File: src/rtl/dac_spi_pkg.sv
// Shared definitions for the DAC serial transmitter.
//   state_t      : transmitter FSM states (IDLE, SHIFT, GAP)
//   FRAME_BITS   : bits per serial frame (control nibble + sample)
//   SAMPLE_BITS  : width of one DAC sample
//   CFG_BITS     : width of the control prefix
//   build_frame  : assembles the on-wire frame word, MSB transmitted first
package dac_spi_pkg;

   localparam int FRAME_BITS  = 16;
   localparam int SAMPLE_BITS = 12;
   localparam int CFG_BITS    = FRAME_BITS - SAMPLE_BITS;

   typedef enum logic [1:0] {
      ST_IDLE  = 2'd0,
      ST_SHIFT = 2'd1,
      ST_GAP   = 2'd2
   } state_t;

   function automatic logic [FRAME_BITS-1:0] build_frame(
      input logic [CFG_BITS-1:0]    cfg,
      input logic [SAMPLE_BITS-1:0] sample
   );
      return {cfg, sample};
   endfunction

endpackage

File: src/rtl/dac_spi_tx_clkgen.sv
// spi_clkgen: serial clock generator for dac_spi_tx.
// While en is high, sclk spends CLK_DIV clk cycles low then CLK_DIV cycles
// high, starting low. While en is low the divider is held cleared and sclk
// is forced low, so every enable starts with a full low phase.
// Ports:
//   clk   in  system clock
//   rst   in  synchronous active-high reset
//   en    in  run the divider (transmitter is shifting)
//   sclk  out registered serial clock level
//   rise  out strobe: sclk goes high on the coming clk edge
//   fall  out strobe: sclk goes low on the coming clk edge
module spi_clkgen #(
   parameter int CLK_DIV = 2
) (
   input  logic clk,
   input  logic rst,
   input  logic en,
   output logic sclk,
   output logic rise,
   output logic fall
);

   localparam logic [7:0] DIV_LAST = 8'(CLK_DIV - 1);

   logic [7:0] div_cnt_reg, div_cnt_next;
   logic       sclk_reg, sclk_next;
   logic       phase_end;

   // The strobes are combinational so the transmitter can act on the same
   // edge where sclk changes level.
   always_comb begin
      phase_end    = en && (div_cnt_reg == DIV_LAST);
      rise         = phase_end && !sclk_reg;
      fall         = phase_end && sclk_reg;
      div_cnt_next = div_cnt_reg;
      sclk_next    = sclk_reg;
      if (!en) begin
         div_cnt_next = '0;
         sclk_next    = 1'b0;
      end else if (phase_end) begin
         div_cnt_next = '0;
         sclk_next    = !sclk_reg;
      end else begin
         div_cnt_next = div_cnt_reg + 8'd1;
      end
   end

   always_ff @(posedge clk) begin
      if (rst) begin
         div_cnt_reg <= '0;
         sclk_reg    <= 1'b0;
      end else begin
         div_cnt_reg <= div_cnt_next;
         sclk_reg    <= sclk_next;
      end
   end

   assign sclk = sclk_reg;

endmodule

File: src/rtl/dac_spi_tx.sv
// dac_spi_tx: streams 12-bit samples to a serial DAC as 16-bit frames
// {CFG, sample}, MSB first. A one-entry holding buffer decouples the sample
// handshake from the frame in flight, so frames run back to back when the
// source keeps the buffer filled.
// Ports:
//   clk           in  system clock
//   rst           in  synchronous active-high reset (aborts any frame)
//   sample_data   in  sample to transmit
//   sample_valid  in  sample_data valid this cycle
//   sample_ready  out holding buffer empty (registered)
//   sclk          out serial clock, idles low
//   cs_n          out frame select, active low, idles high
//   sdo           out serial data, changes on sclk falling edges
//   busy          out high in SHIFT or GAP
//   frame_done    out one-cycle pulse when cs_n returns high
module dac_spi_tx
   import dac_spi_pkg::*;
#(
   parameter int                  CLK_DIV    = 2,
   parameter int                  GAP_CYCLES = 4,
   parameter logic [CFG_BITS-1:0] CFG        = 4'b0011
) (
   input  logic                   clk,
   input  logic                   rst,
   input  logic [SAMPLE_BITS-1:0] sample_data,
   input  logic                   sample_valid,
   output logic                   sample_ready,
   output logic                   sclk,
   output logic                   cs_n,
   output logic                   sdo,
   output logic                   busy,
   output logic                   frame_done
);

   localparam logic [7:0] GAP_LAST  = 8'(GAP_CYCLES - 1);
   localparam logic [4:0] RISE_LAST = 5'(FRAME_BITS);

   state_t                  state_reg, state_next;
   logic [SAMPLE_BITS-1:0]  buf_reg, buf_next;
   logic                    buf_full_reg, buf_full_next;
   logic                    ready_reg, ready_next;
   logic [FRAME_BITS-1:0]   shift_reg, shift_next;
   logic [4:0]              rise_cnt_reg, rise_cnt_next;
   logic [7:0]              gap_cnt_reg, gap_cnt_next;
   logic                    cs_n_reg, cs_n_next;
   logic                    sdo_reg, sdo_next;
   logic                    busy_reg, busy_next;
   logic                    frame_done_reg, frame_done_next;

   logic                    accept;
   logic                    load;
   logic                    sclk_en;
   logic                    sclk_rise;
   logic                    sclk_fall;

   assign sclk_en = (state_reg == ST_SHIFT);

   spi_clkgen #(
      .CLK_DIV (CLK_DIV)
   ) u_clkgen (
      .clk  (clk),
      .rst  (rst),
      .en   (sclk_en),
      .sclk (sclk),
      .rise (sclk_rise),
      .fall (sclk_fall)
   );

   always_comb begin
      state_next      = state_reg;
      buf_next        = buf_reg;
      buf_full_next   = buf_full_reg;
      shift_next      = shift_reg;
      rise_cnt_next   = rise_cnt_reg;
      gap_cnt_next    = gap_cnt_reg;
      frame_done_next = 1'b0;
      load            = 1'b0;
      accept          = sample_valid && ready_reg;

      case (state_reg)
         ST_IDLE: begin
            if (buf_full_reg) begin
               state_next = ST_SHIFT;
               load       = 1'b1;
            end
         end
         ST_SHIFT: begin
            // Count high phases on the rise; the frame ends on the fall that
            // closes the last high phase, leaving sclk low as cs_n rises.
            if (sclk_rise) begin
               rise_cnt_next = rise_cnt_reg + 5'd1;
            end
            if (sclk_fall) begin
               if (rise_cnt_reg == RISE_LAST) begin
                  state_next      = ST_GAP;
                  gap_cnt_next    = '0;
                  frame_done_next = 1'b1;
               end else begin
                  shift_next = {shift_reg[FRAME_BITS-2:0], 1'b0};
               end
            end
         end
         ST_GAP: begin
            if (gap_cnt_reg == GAP_LAST) begin
               if (buf_full_reg) begin
                  state_next = ST_SHIFT;
                  load       = 1'b1;
               end else begin
                  state_next = ST_IDLE;
               end
            end else begin
               gap_cnt_next = gap_cnt_reg + 8'd1;
            end
         end
         default: begin
            state_next = ST_IDLE;
         end
      endcase

      // A load only happens with the buffer full, when ready is low, so it
      // can never coincide with an accept.
      if (load) begin
         shift_next    = build_frame(CFG, buf_reg);
         rise_cnt_next = '0;
         buf_full_next = 1'b0;
      end else if (accept) begin
         buf_next      = sample_data;
         buf_full_next = 1'b1;
      end

      ready_next = !buf_full_next;
      cs_n_next  = (state_next != ST_SHIFT);
      sdo_next   = (state_next == ST_SHIFT) ? shift_next[FRAME_BITS-1] : 1'b0;
      busy_next  = (state_next != ST_IDLE);
   end

   always_ff @(posedge clk) begin
      if (rst) begin
         state_reg      <= ST_IDLE;
         buf_reg        <= '0;
         buf_full_reg   <= 1'b0;
         ready_reg      <= 1'b1;
         shift_reg      <= '0;
         rise_cnt_reg   <= '0;
         gap_cnt_reg    <= '0;
         cs_n_reg       <= 1'b1;
         sdo_reg        <= 1'b0;
         busy_reg       <= 1'b0;
         frame_done_reg <= 1'b0;
      end else begin
         state_reg      <= state_next;
         buf_reg        <= buf_next;
         buf_full_reg   <= buf_full_next;
         ready_reg      <= ready_next;
         shift_reg      <= shift_next;
         rise_cnt_reg   <= rise_cnt_next;
         gap_cnt_reg    <= gap_cnt_next;
         cs_n_reg       <= cs_n_next;
         sdo_reg        <= sdo_next;
         busy_reg       <= busy_next;
         frame_done_reg <= frame_done_next;
      end
   end

   assign sample_ready = ready_reg;
   assign cs_n         = cs_n_reg;
   assign sdo          = sdo_reg;
   assign busy         = busy_reg;
   assign frame_done   = frame_done_reg;

endmodule
File: config.mk
export PLATFORM = ihp-sg13g2
export DESIGN_NAME = dac_spi_tx
export DESIGN_NICKNAME = d
export VERILOG_FILES = /design/src/rtl/dac_spi_pkg.sv /design/src/rtl/dac_spi_tx_clkgen.sv /design/src/rtl/dac_spi_tx.sv
export SDC_FILE = /design/constraint.sdc
export NUM_CORES = 1
export LEC_CHECK = 0
export BUFFER_PORTS_ARGS = -buffer_cell sg13g2_buf_2
export CAP_MARGIN = 0
export CORE_AREA = 18 18 133 136
export DETAILED_ROUTE_END_ITERATION = 16
export DIE_AREA = 0 0 151 154
export SLEW_MARGIN = 20
export SYNTH_ARGS = -nofsm -noshare
export SYNTH_HDL_FRONTEND = slang
export SYNTH_SLANG_ARGS = --single-unit
File: constraint.sdc
create_clock -name clk -period 3.25 [get_ports clk]
set_input_delay 0.1625 -clock clk [delete_from_list [all_inputs] [get_ports clk]]
set_output_delay 0.1625 -clock clk [all_outputs]
set_load 0.01 [all_outputs]
=== Word-level counts from Yosys, hierarchy flattened ===
Cells that the tools add are included.

* Reductions and logical operators: 21
* Equality and inequality tests: 11
* Mux-type cells: 20
* Add/sub/neg operators: 3
* Bitwise gates (word level): 5

{| class="wikitable"
|+ Operator list
! cell !! number
|-
| $mux W16 || 4
|-
| $mux W8 || 3
|-
| $add A8 B1 Y8 const B || 2
|-
| $pmux W8 S2 || 1
|-
| $eq A8 B1 Y1 const B || 1
|-
| $eq A8 B2 Y1 const B || 1
|-
| $mux W2 || 4
|-
| $ne A2 B2 Y1 const B || 4
|-
| $reduce_bool A2 Y1 || 4
|-
| $mux W1 || 6
|-
| $pmux W2 S3 || 1
|-
| $reduce_and A3 Y1 || 2
|-
| $reduce_or A2 Y1 || 3
|-
| $reduce_or A3 Y1 || 2
|-
| $add A5 B1 Y5 const B || 1
|-
| $eq A5 B5 Y1 const B || 1
|-
| $not A1 Y1 || 5
|-
| $eq A2 B1 Y1 const B || 2
|-
| $logic_and A1 B1 Y1 || 4
|-
| $reduce_and A2 Y1 || 2
|-
| $reduce_and A4 Y1 || 1
|-
| $eq A2 B2 Y1 const B || 1
|-
| $logic_not A1 Y1 || 2
|-
| $logic_not A2 Y1 || 1
|-
| other kinds (2) || 2
|}

* Output and inout port bits: 6
* Logic and storage cells: 75
* Register bits: 58
* Input port bits: 15

=== Longest topological paths before layout ===
Gate-level depths: netlist of run 1.

* Word-level depth: 8
* Gate-level depth with buffers: 9
* Mapped depth without buffers: 5

=== Cells and area by module ===
A second synthesis of run 1 with hierarchy kept.

* Cell total of the unflattened synthesis: 268
* Area, all modules: 5030.9 µm²

{| class="wikitable"
|+ By module, submodules not included
! module !! cells an instance !! instances !! area each (µm²) !! sequential area each (µm²)
|-
| dac_spi_tx || 223 || 1 || 4234.4 || 2400.5
|-
| spi_clkgen || 45 || 1 || 796.5 || 440.9
|}

=== Worst setup path after synthesis of run 1 ===
No wires, ideal clock.

* Path type: reg2reg
* Start point: register u_clkgen.div_cnt_reg[1]
* End point: register shift_reg[15]
* Clock period less this slack: 1.160 ns
* Required time: 3.122 ns
* Setup slack: 2.090 ns
* Data arrival time: 1.032 ns
* Path buffers: 2
* Stages on the path, launching flop included: 8
* Setup time: 0.128 ns
* Path through: dfrbpq_1 nor4_2 and4_1 buf_4 nand3b_1 buf_4 mux2_1 nor2b_1

* Cells in the longest elaborated chain, start to end: 6

{| class="wikitable"
|+ RTL lines
! item !! RTL line !! source
|-
| from (decl) || dac_spi_tx_clkgen.sv:25 || <nowiki>logic [7:0] div_cnt_reg, div_cnt_next;</nowiki>
|-
| from (signal assigned) || dac_spi_tx_clkgen.sv:53 || <nowiki>div_cnt_reg <= div_cnt_next;</nowiki>
|-
| $eq A8 B1 Y1 || dac_spi_tx_clkgen.sv:32 || <nowiki>phase_end = en && (div_cnt_reg == DIV_LAST);</nowiki>
|-
| $logic_and A1 B1 Y1 || dac_spi_tx_clkgen.sv:32 ||
|-
| $logic_and A1 B1 Y1 || dac_spi_tx_clkgen.sv:34 || <nowiki>fall = phase_end && sclk_reg;</nowiki>
|-
| $mux W16 || dac_spi_tx.sv:93 || <nowiki>if (sclk_fall) begin</nowiki>
|-
| $mux W16 || dac_spi_tx.sv:80 || <nowiki>case (state_reg)</nowiki>
|-
| $mux W16 || dac_spi_tx.sv:122 || <nowiki>if (load) begin</nowiki>
|-
| to (signal assigned) || dac_spi_tx.sv:155 || <nowiki>shift_reg <= shift_next;</nowiki>
|-
| to (decl) || dac_spi_tx.sv:42 || <nowiki>logic [FRAME_BITS-1:0] shift_reg, shift_next;</nowiki>
|}

Every way passes these cells. The select of a mux whose other input is x is not followed.
A chain may end at the register's enable or synchronous reset.

=== Worst setup path after layout of run 1 ===
* Start point: register u_clkgen.div_cnt_reg[1]
* End point: register shift_reg[4]

* Cells in the longest elaborated chain, start to end: 5

{| class="wikitable"
|+ RTL lines
! item !! RTL line
|-
| $eq A8 B1 Y1 || dac_spi_tx_clkgen.sv:32
|-
| $logic_and A1 B1 Y1 || dac_spi_tx_clkgen.sv:32
|-
| $logic_and A1 B1 Y1 || dac_spi_tx_clkgen.sv:34
|-
| $reduce_bool A2 Y1 (no source line) || n/a
|-
| $reduce_and A3 Y1 (no source line) || n/a
|}

Every way passes these cells.

==> results.md, run 1 <==
* CTS Hold Buffers Added at 0
* CP Launch Type: flip-flop
* Largest register FFs at 16
* Period utilization at 0.4651
* Drt pass-1 iters at 4
* Max-fanout violation count at 1
* Max VDD drop at 0.001975 V
* # DRC at 0
* Vias at 2048
* MaxCap Viol Count at 0
* Number of port buffers at 20
* Num CTS Buffers at 17
* Register area share after synthesis at 0.5544
* CTS tree: done
* Worst-skew pair later-pin latency at 0.33 ns
* Pin count of the biggest net entering global routing at 17
* DR vias/cell at 5.389
* Post-DP HPWL at 5484 um
* Post-CTS setup buffer count at 0
* Detailed Route WL at 7299 um
* Setup TNS at 0 ns
* DP Area at 5666 um^2
* FP Rows at 30
* N_diodes at 0
* Ys flop type: dfrbpq_1
* Status: finished, violations left
* Area grow syn2layout at 19.15%
* Total global routing overflow at 0
* Violated checks: fanout limit
* Total Die Area at 23250 um^2
* Vias in the first global route at 2136
* Fin. Hold Viols at 0
* First-pass GRT wire length at 12560 um
* Final Max Tran Viols at 0
* Sink Count at 58
* Final Net Count at 391
* Final Instance Area at 6107 um^2
* Mapped Area at 5126 um^2
* Fraction of layout cells with a size suffix above 1 at 0.1079
* Hold_ws at 0.04879 ns
* Die Y at 154 um
* Synth warn at 1
* Clk Tree Root Cell: buf_4
* Tap Count at 0
* Pwr Total at 1.674 mW
* Fmax achieved at 0.6616 GHz
* Max_slew headroom at 0.8735
* Worst clock skew at 0.003886 ns
* Starting density of the core at 0.3940
* Routed len/inst at 19.21 um
* Final Setup Violations at 0
* Worst EP arrival at 1.72 ns
* Most frequent cells in the layout: dfrbpq_1 (58), tiehi (58), nor2b_1 (29)
* Highest net fanout along the worst path at 8
* Antenna violations before repair at 0
* Crit path capture type: flip-flop
* Area of the core at 13010 um^2
* Post-route ant nets at 0
* Worst-Margin Slew at 0.3172 ns
* RSZ-0062 raised after global routing: no
* Die W at 151 um
* # IOs at 21
* Setup CP Type: reg2reg
* Hold Path Class: in2reg
* Syn avg cell area at 18.50 um^2
* Iteration-0 DRC count of the detailed router at 103
* Post-Syn Instances at 277
* Leak pwr at 456.9 nW
* Total track usage at 0.04871
* Synth cell types at 30
* Minimum clock period at 1.512 ns
* WP data required at 3.46 ns
* Flop and latch count out of synthesis at 58
* Htree depth at 4
* Bufs on Longest Clock Path at 2
* PD cells at 274.1 nW/um^2
* Placer Congestion at 0.4694
* Clock transition at path regs at 0.03 ns
* Resized Gates After CTS at 0
## stage by stage
step           std cells  utilization  worst slack [ns]
2_1_floorplan        334            -             2.090
3_3_place_gp         356       0.4356             1.786
3_5_place_dp         356       0.4356             1.755
4_1_cts              379       0.4682             1.732
5_1_grt              380       0.4695             1.575
6_report             380       0.4695             1.739
## cell usage after synthesis (4+ instances only)
master | instances | share of area
buf_1 | 7 | 0.0099
nand4_1 | 6 | 0.013
dfrbpq_1 | 58 | 0.55
nor2b_1 | 29 | 0.051
nand3_1 | 21 | 0.037
mux2_1 | 16 | 0.057
a22oi_1 | 12 | 0.025
nand2_1 | 15 | 0.021
inv_1 | 9 | 0.0096
a21oi_1 | 25 | 0.044
or2_1 | 4 | 0.0071
xor2_1 | 10 | 0.028
and2_1 | 7 | 0.012
a21o_1 | 5 | 0.012
nor2_1 | 18 | 0.025
xnor2_1 | 5 | 0.014
and4_1 | 4 | 0.011
buf_4 | 7 | 0.020
## where the power goes
group          internal [mW]  switching [mW]  total (mW)
sequential              1.00         0.00944        1.01
combinational         0.0397          0.0451      0.0849
clock                  0.376           0.204       0.580
total                   1.42           0.258        1.67
## critical path, cell delays in order (launching register included)
cell,delay [ns]
dfrbpq_1,0.22
nor4_2,0.17
and4_1,0.24
buf_1,0.14
nand3b_1,0.13
buf_1,0.17
buf_1,0.17
nand3_1,0.08
a21oi_1,0.07
## path summary, 6_finish.rpt
path                                                    startpoint                    endpoint  slack [ns]  depth (start not counted)
worst max-delay path            u_clkgen.div_cnt_reg[1]$_SDFF_PP0_   shift_reg[4]$_SDFFE_PP0P_        1.74                          8
worst min-delay path                                  sample_valid     buf_full_reg$_SDFF_PP0_        0.05                          3
worst max register to register  u_clkgen.div_cnt_reg[1]$_SDFF_PP0_   shift_reg[4]$_SDFFE_PP0P_        1.74                          8
worst min register to register          shift_reg[14]$_SDFFE_PP0P_  shift_reg[14]$_SDFFE_PP0P_        0.30                          2
## routing by layer
metal,global-route usage,routed length (um)
Metal2,0.1126,3855
Metal3,0.08455,3393
Metal4,0,50
Metal5,0,0
## logic make-up after synthesis
kind of cell,Yosys count,synth area share
buffers and inverters,25,0.04567
and+or+nand+nor,118,0.2138
DFF,58,0.5544
AOI/OAI and AO/OA,44,0.08558
other,1,0.001416
muxes,16,0.05664
xor gates and xnor gates,15,0.04248
## layout make-up
cell class	instances	area, um^2
fill	779	6902
sequential	58	2841
multi-input combinational	193	2043
tie	58	420.9
clock buffer	17	391.9
timing repair buffer	39	328.4
inverter	9	48.99
clock inverter	6	32.66
Power figures use the tool's default switching activity.
==> inputs of run 2 (changes only) <==
- clock period: 3.25 -> 1.3 ns (I/O delays scaled with it)
==> results.md, run 2 (synthesis results as in run 1) <==
* Total track usage at 0.04802
* Final Max Tran Viols at 0
* Origin of the worst setup path: gap_cnt_reg[6]$_SDFFE_PP0P_
* Max VDD drop at 0.01329 V
* Worst Hold Launch: u_clkgen.div_cnt_reg[0]$_SDFF_PP0_
* Final worst setup slack at 0.09400 ns
* Multi-input combinational cell area at 2059 um^2
* Most frequent cells in the layout: tiehi (58), dfrbpq_1 (55), nor2b_1 (27)
* Post-DP HPWL at 5723 um
* Fin. Hold Viols at 0
* Setup TNS at 0 ns
* Max stage delay on crit path at 0.20 ns
* Iteration-0 DRC count of the detailed router at 112
* Die Y at 154 um
* Bufs on Longest Clock Path at 2
* Leak pwr at 438.9 nW
* Cell mode on critical path: nand3_1
* N_diodes at 0
* Antenna violations before repair at 0
* Htree depth at 4
* Largest register FFs at 16
* Register area at 2847 um^2
* Sink Count at 58
* Crit path capture type: flip-flop
* Num CTS Buffers at 17
* Critical path depth at 7
* R2R Path Start: gap_cnt_reg[6]$_SDFFE_PP0P_
* Total Die Area at 23250 um^2
* Detailed Route WL at 7669 um
* FF-to-FF setup slack at 0.09 ns
* CP Launch Type: flip-flop
* DR WL Metal4 at 121 um
* Worst EP arrival at 1.41 ns
* # IOs at 21
* Area grow syn2layout at 26.90%
* Pin count of the biggest net entering global routing at 17
* Period utilization at 0.9277
* Bufs and invs on worst path at 2
* Reg2Reg Depth at 7
* Max Used Layer: Metal4
* Pre-CTS WS at 0.04809 ns
* Fraction of layout cells with a size suffix above 1 at 0.1397
* Worst clock skew at 0.002728 ns
* Wire length on Metal2 at 4212 um
* Routed len/inst at 18.80 um
* Total global routing overflow at 0
* Max-fanout violation count at 1
* MaxCap Viol Count at 0
* Max_slew headroom at 0.9102
* RSZ-0062 raised after global routing: no
* CTS tree: done
* Worst-skew pair later-pin latency at 0.33 ns
* DR vias/cell at 5.248
* Post-route ant nets at 0
* Commonest non-fill, non-tap cell in the layout: tiehi
* FP Rows at 30
* WL Metal3 at 3335 um
* Drt pass-1 iters at 4
* Placer Congestion at 0.4691
* Highest net fanout along the worst path at 8
* Crit-path cells: nor4_2 > nand3_1 > a21o_1 > buf_4 > buf_1 > nand3_1 > a21oi_1
* Tap Count at 0
* First-pass GRT wire length at 12560 um
* Final Net Count at 419
* Hold depth at 1
* Vias at 2141
* Slowest-stage cell, CP: dfrbpq_1
* Setup CP Type: reg2reg
* PD cells at 651.4 nW/um^2
* WP data required at 1.51 ns
* Starting density of the core at 0.3940
* Filler instances at 765
* Fmax achieved at 0.8292 GHz
* Worst-Margin Slew at 0.2251 ns
* Violated checks: fanout limit
* Hold Path Class: reg2reg
* CP delay by family, top: simple AND/OR/NAND/NOR gates
* # DRC at 0
* Hold_ws at 0.2930 ns
* Final Setup Violations at 0
* Vias in the first global route at 2186
* Number of port buffers at 20
* Pwr Total at 4.237 mW
* Clock transition at path regs at 0.03 ns
* Reg2reg end: shift_reg[4]$_SDFFE_PP0P_
* Area of the core at 13010 um^2
* Status: finished, violations left
* Clk Tree Root Cell: buf_4
* Minimum clock period at 1.206 ns
* Hold endpoint: u_clkgen.div_cnt_reg[0]$_SDFF_PP0_
* Die W at 151 um
[run 2: cell count changes in the layout (fill, tap and decap cells not counted), moves of 2 or more]
| cell | before | now |
|---|---|---|
| dfrbpq_2 | 0 | 3 |
| buf_1 | 18 | 25 |
| buf_8 | 16 | 18 |
| buf_4 | 1 | 3 |
| dlygate4sd3_1 | 1 | 14 |
| nor2b_1 | 29 | 27 |
| dfrbpq_1 | 58 | 55 |
| buf_2 | 20 | 24 |
| nor2b_2 | 0 | 2 |
[run 2: worst register-to-register path, delay by kind of cell (launching register included)]
kind                   cells  stage delay, ns
AO/OA/AOI/OAI              2            0.23
buffers and inverters      2            0.24
flip-flops                 1            0.20
AND/OR/NAND/NOR            3            0.41
[run 2: how the worst max path moves through the flow]
stage                                         endpoint  slack (ns)
after floorplan               shift_reg[15]$_SDFF_PP0_        0.14
after global placement    rise_cnt_reg[4]$_SDFFE_PP0P_        0.09
after detailed placement                sdo$_SDFF_PP0_        0.05
after CTS                               sdo$_SDFF_PP0_        0.05
after global routing         shift_reg[6]$_SDFFE_PP0P_       0.008
final                        shift_reg[4]$_SDFFE_PP0P_        0.09
[run 2: metal layers]
layer   up-vias  GRT usage
Metal1     1203          -
Metal2      909     0.1171
Metal3       29    0.07851
Metal4        0          0
Metal5        -          0
[run 2: per-stage QoR]
stage	cells	utilization	instance area, um^2
6_report	408	0.5000	6505
5_1_grt	408	0.5000	6505
4_1_cts	402	0.4950	6439
3_5_place_dp	365	0.4448	5786
3_3_place_gp	365	0.4448	5786
2_1_floorplan	334	-	5539
[run 2: layout make-up]
class,instances,area share
clock buffer,17,0.06025
clock inverter,6,0.005021
inverter,9,0.007531
multi-input combinational,193,0.3166
sequential,58,0.4377
tie,58,0.06471
timing repair buffer,67,0.1082
[run 2: report_power, final]
part           total, mW  switching [mW]  internal, mW
combinational      0.259           0.121         0.138
clock               1.45           0.513         0.938
sequential          2.53          0.0249          2.50
total               4.24           0.659          3.58
[run 2: what timing repair did]
action                                  in CTS  in global routing
hold buffers                                14                  0
endpoints found under the setup margin       0                 26
setup buffers                                0                  6
gates resized for setup                      0                  8
endpoints found under the hold margin       15                  0
==> inputs of run 3 (changes only) <==
- ABC_AREA: unset -> 1
- ABC_CLOCK_PERIOD_IN_PS: unset -> 1300
==> results.md, run 3 <==
* Vias at 2288
* Hold Path Class: in2reg
* Post-DP HPWL at 5807 um
* Total global routing overflow at 0
* Period utilization at 0.9244
* Worst Hold Launch: rst
* Placer Congestion at 0.4825
* Fraction of layout cells with a size suffix above 1 at 0.2081
* WP data required at 1.50 ns
* Final Instance Area at 6496 um^2
* Area of the core at 13010 um^2
* DR WL Metal4 at 103 um
* CP Capture Point: shift_reg[3]$_SDFFE_PP0P_
* N_diodes at 0
* # DRC at 0
* Syn avg cell area at 16.05 um^2
* # IOs at 21
* Iteration-0 DRC count of the detailed router at 78
* Register area share after synthesis at 0.5481
* Vias in the first global route at 2410
* Ys flop type: dfrbpq_1
* Reg2reg end: shift_reg[3]$_SDFFE_PP0P_
* Reg2Reg Depth at 12
* Die Y at 154 um
* Total Die Area at 23250 um^2
* R2R Path Start: gap_cnt_reg[5]$_SDFFE_PP0P_
* Post-synth top area cell: dfrbpq_1
* Mapped Area at 5184 um^2
* DP Area at 5792 um^2
* Commonest non-fill, non-tap cell in the layout: tiehi
* Highest net fanout along the worst path at 8
* Status: finished, violations left
* FF-to-FF setup slack at 0.1 ns
* WL Metal3 at 3571 um
* Area contributors post-synth: dfrbpq_1 (55%), nor2_1 (6.4%), a21oi_1 (5.1%), nor3_1 (5.1%), nand2_1 (4.9%)
* Drt pass-1 iters at 4
* Leak pwr at 440.3 nW
* Util after Layout at 0.4993
* Register area at 2843 um^2
* FP Rows at 30
* Setup CP Type: reg2reg
* Crit path capture type: flip-flop
* Multi-input combinational cell area at 2034 um^2
* MaxCap Viol Count at 0
* CP Launch Type: flip-flop
* Post-route ant nets at 0
* Filler instances at 763
* Worst clock skew at 0.003873 ns
* Origin of the worst setup path: gap_cnt_reg[5]$_SDFFE_PP0P_
* Max VDD drop at 0.006026 V
* Most numerous cell in the Yosys netlist: dfrbpq_1
* Die W at 151 um
* Bufs on Longest Clock Path at 2
* Max_slew headroom at 0.8990
* Post-Syn Instances at 323
* Final Net Count at 458
* Pwr Total at 4.270 mW
* Violated checks: fanout limit
* PD cells at 657.3 nW/um^2
* Htree depth at 4
* Sink Count at 58
* Area grow syn2layout at 25.31%
* Fin. Hold Viols at 0
* Final Setup Violations at 0
* Starting density of the core at 0.3985
* Most frequent cells in the layout: tiehi (58), dfrbpq_1 (57), nor2_1 (46)
* Yosys top cell area share at 0.5481
* Clock transition at path regs at 0.03 ns
* Antenna violations before repair at 0
* Commonest cells post-synth: dfrbpq_1 (58), nor2_1 (46), nand2_1 (35)
* Tap Count at 0
* DR vias/cell at 5.119
* First-pass GRT wire length at 13180 um
* Largest register FFs at 16
* Final Max Tran Viols at 0
* Setup TNS at 0 ns
* Fmax achieved at 0.8321 GHz
* Flop and latch count out of synthesis at 58
* Num CTS Buffers at 17
* Pin count of the biggest net entering global routing at 17
* Routed len/inst at 17.64 um
* Clk Tree Root Cell: buf_4
* CTS tree: done
* Detailed Route WL at 7885 um
* Worst EP arrival at 1.40 ns
* Worst-skew pair later-pin latency at 0.33 ns
* Max-fanout violation count at 1
* Synth cell types at 28
* Minimum clock period at 1.202 ns
* Synth warn at 1
* Total track usage at 0.05060
* Worst-Margin Slew at 0.2531 ns
* Wire length on Metal2 at 4210 um
* Number of port buffers at 20
-- run 3: per-stage QoR --
| step | instances | hold slack, ns | setup WS [ns] |
|---|---|---|---|
| finish | 447 | 0.2961 | 0.09822 |
| global placement | 406 | 0.2535 | 0.08757 |
| global route | 447 | 0.2702 | -0.007879 |
| CTS | 443 | 0.2801 | 0.03930 |
| floorplan | 380 | 0.1879 | 0.3219 |
| detailed placement | 406 | 0.2577 | 0.04775 |
-- run 3: routing by layer --
layer,global-route usage,share of wire
Metal2,0.1190,0.53
Metal3,0.08625,0.45
Metal4,0,0.013
Metal5,0,0
-- run 3: layout make-up --
type	count	area share
Clock inverter	6	0.005028
Multi-Input combinational cell	224	0.3131
Tie cell	58	0.06480
Sequential cell	58	0.4377
Timing Repair Buffer	53	0.08883
Clock buffer	17	0.06034
Inverter	31	0.03017
-- run 3: worst min path at each step --
stage | end | depth (start not counted)
after floorplan | buf_reg[10]$_SDFFE_PP0P_ | 2
after global placement | buf_reg[4]$_SDFFE_PP0P_ | 3
after detailed placement | buf_reg[3]$_SDFFE_PP0P_ | 3
after CTS | buf_reg[3]$_SDFFE_PP0P_ | 4
after global routing | buf_reg[2]$_SDFFE_PP0P_ | 4
final | frame_done$_SDFF_PP0_ | 3
-- run 3: logic make-up (layout without fill, tap and decap cells) --
family                    Yosys count  after routing  share of synthesized area
AOI/OAI and AO/OA                  46             46                    0.09100
and+or+nand+nor                   176            176                     0.2944
buffers and inverters              40            107                    0.05950
DFF                                58             58                     0.5481
xor gates and xnor gates            2              2                   0.005600
other                               1             58                   0.001400
-- run 3: power by group --
part	switching [mW]	total (mW)	internal, mW
sequential	0.0255	2.54	2.52
clock	0.522	1.46	0.939
combinational	0.146	0.266	0.120
total	0.693	4.27	3.58
-- run 3: critical path: stages, from the launching register on --
cell      delay [ns]
dfrbpq_1        0.23
inv_2           0.05
nand2_1         0.03
nor2_1          0.04
nand2_1         0.05
nand2_1         0.06
nand2_2         0.09
buf_1           0.09
inv_2           0.05
nor2_2          0.13
buf_8           0.13
nand2_2         0.05
a21oi_2         0.07
-- run 3: what timing repair did --
| item | in CTS | in global routing |
|---|---|---|
| hold buffers | 14 | 0 |
| gates resized for setup | 0 | 7 |
| endpoints found under the setup margin | 0 | 16 |
| endpoints found under the hold margin | 15 | 0 |
| setup buffers | 0 | 4 |
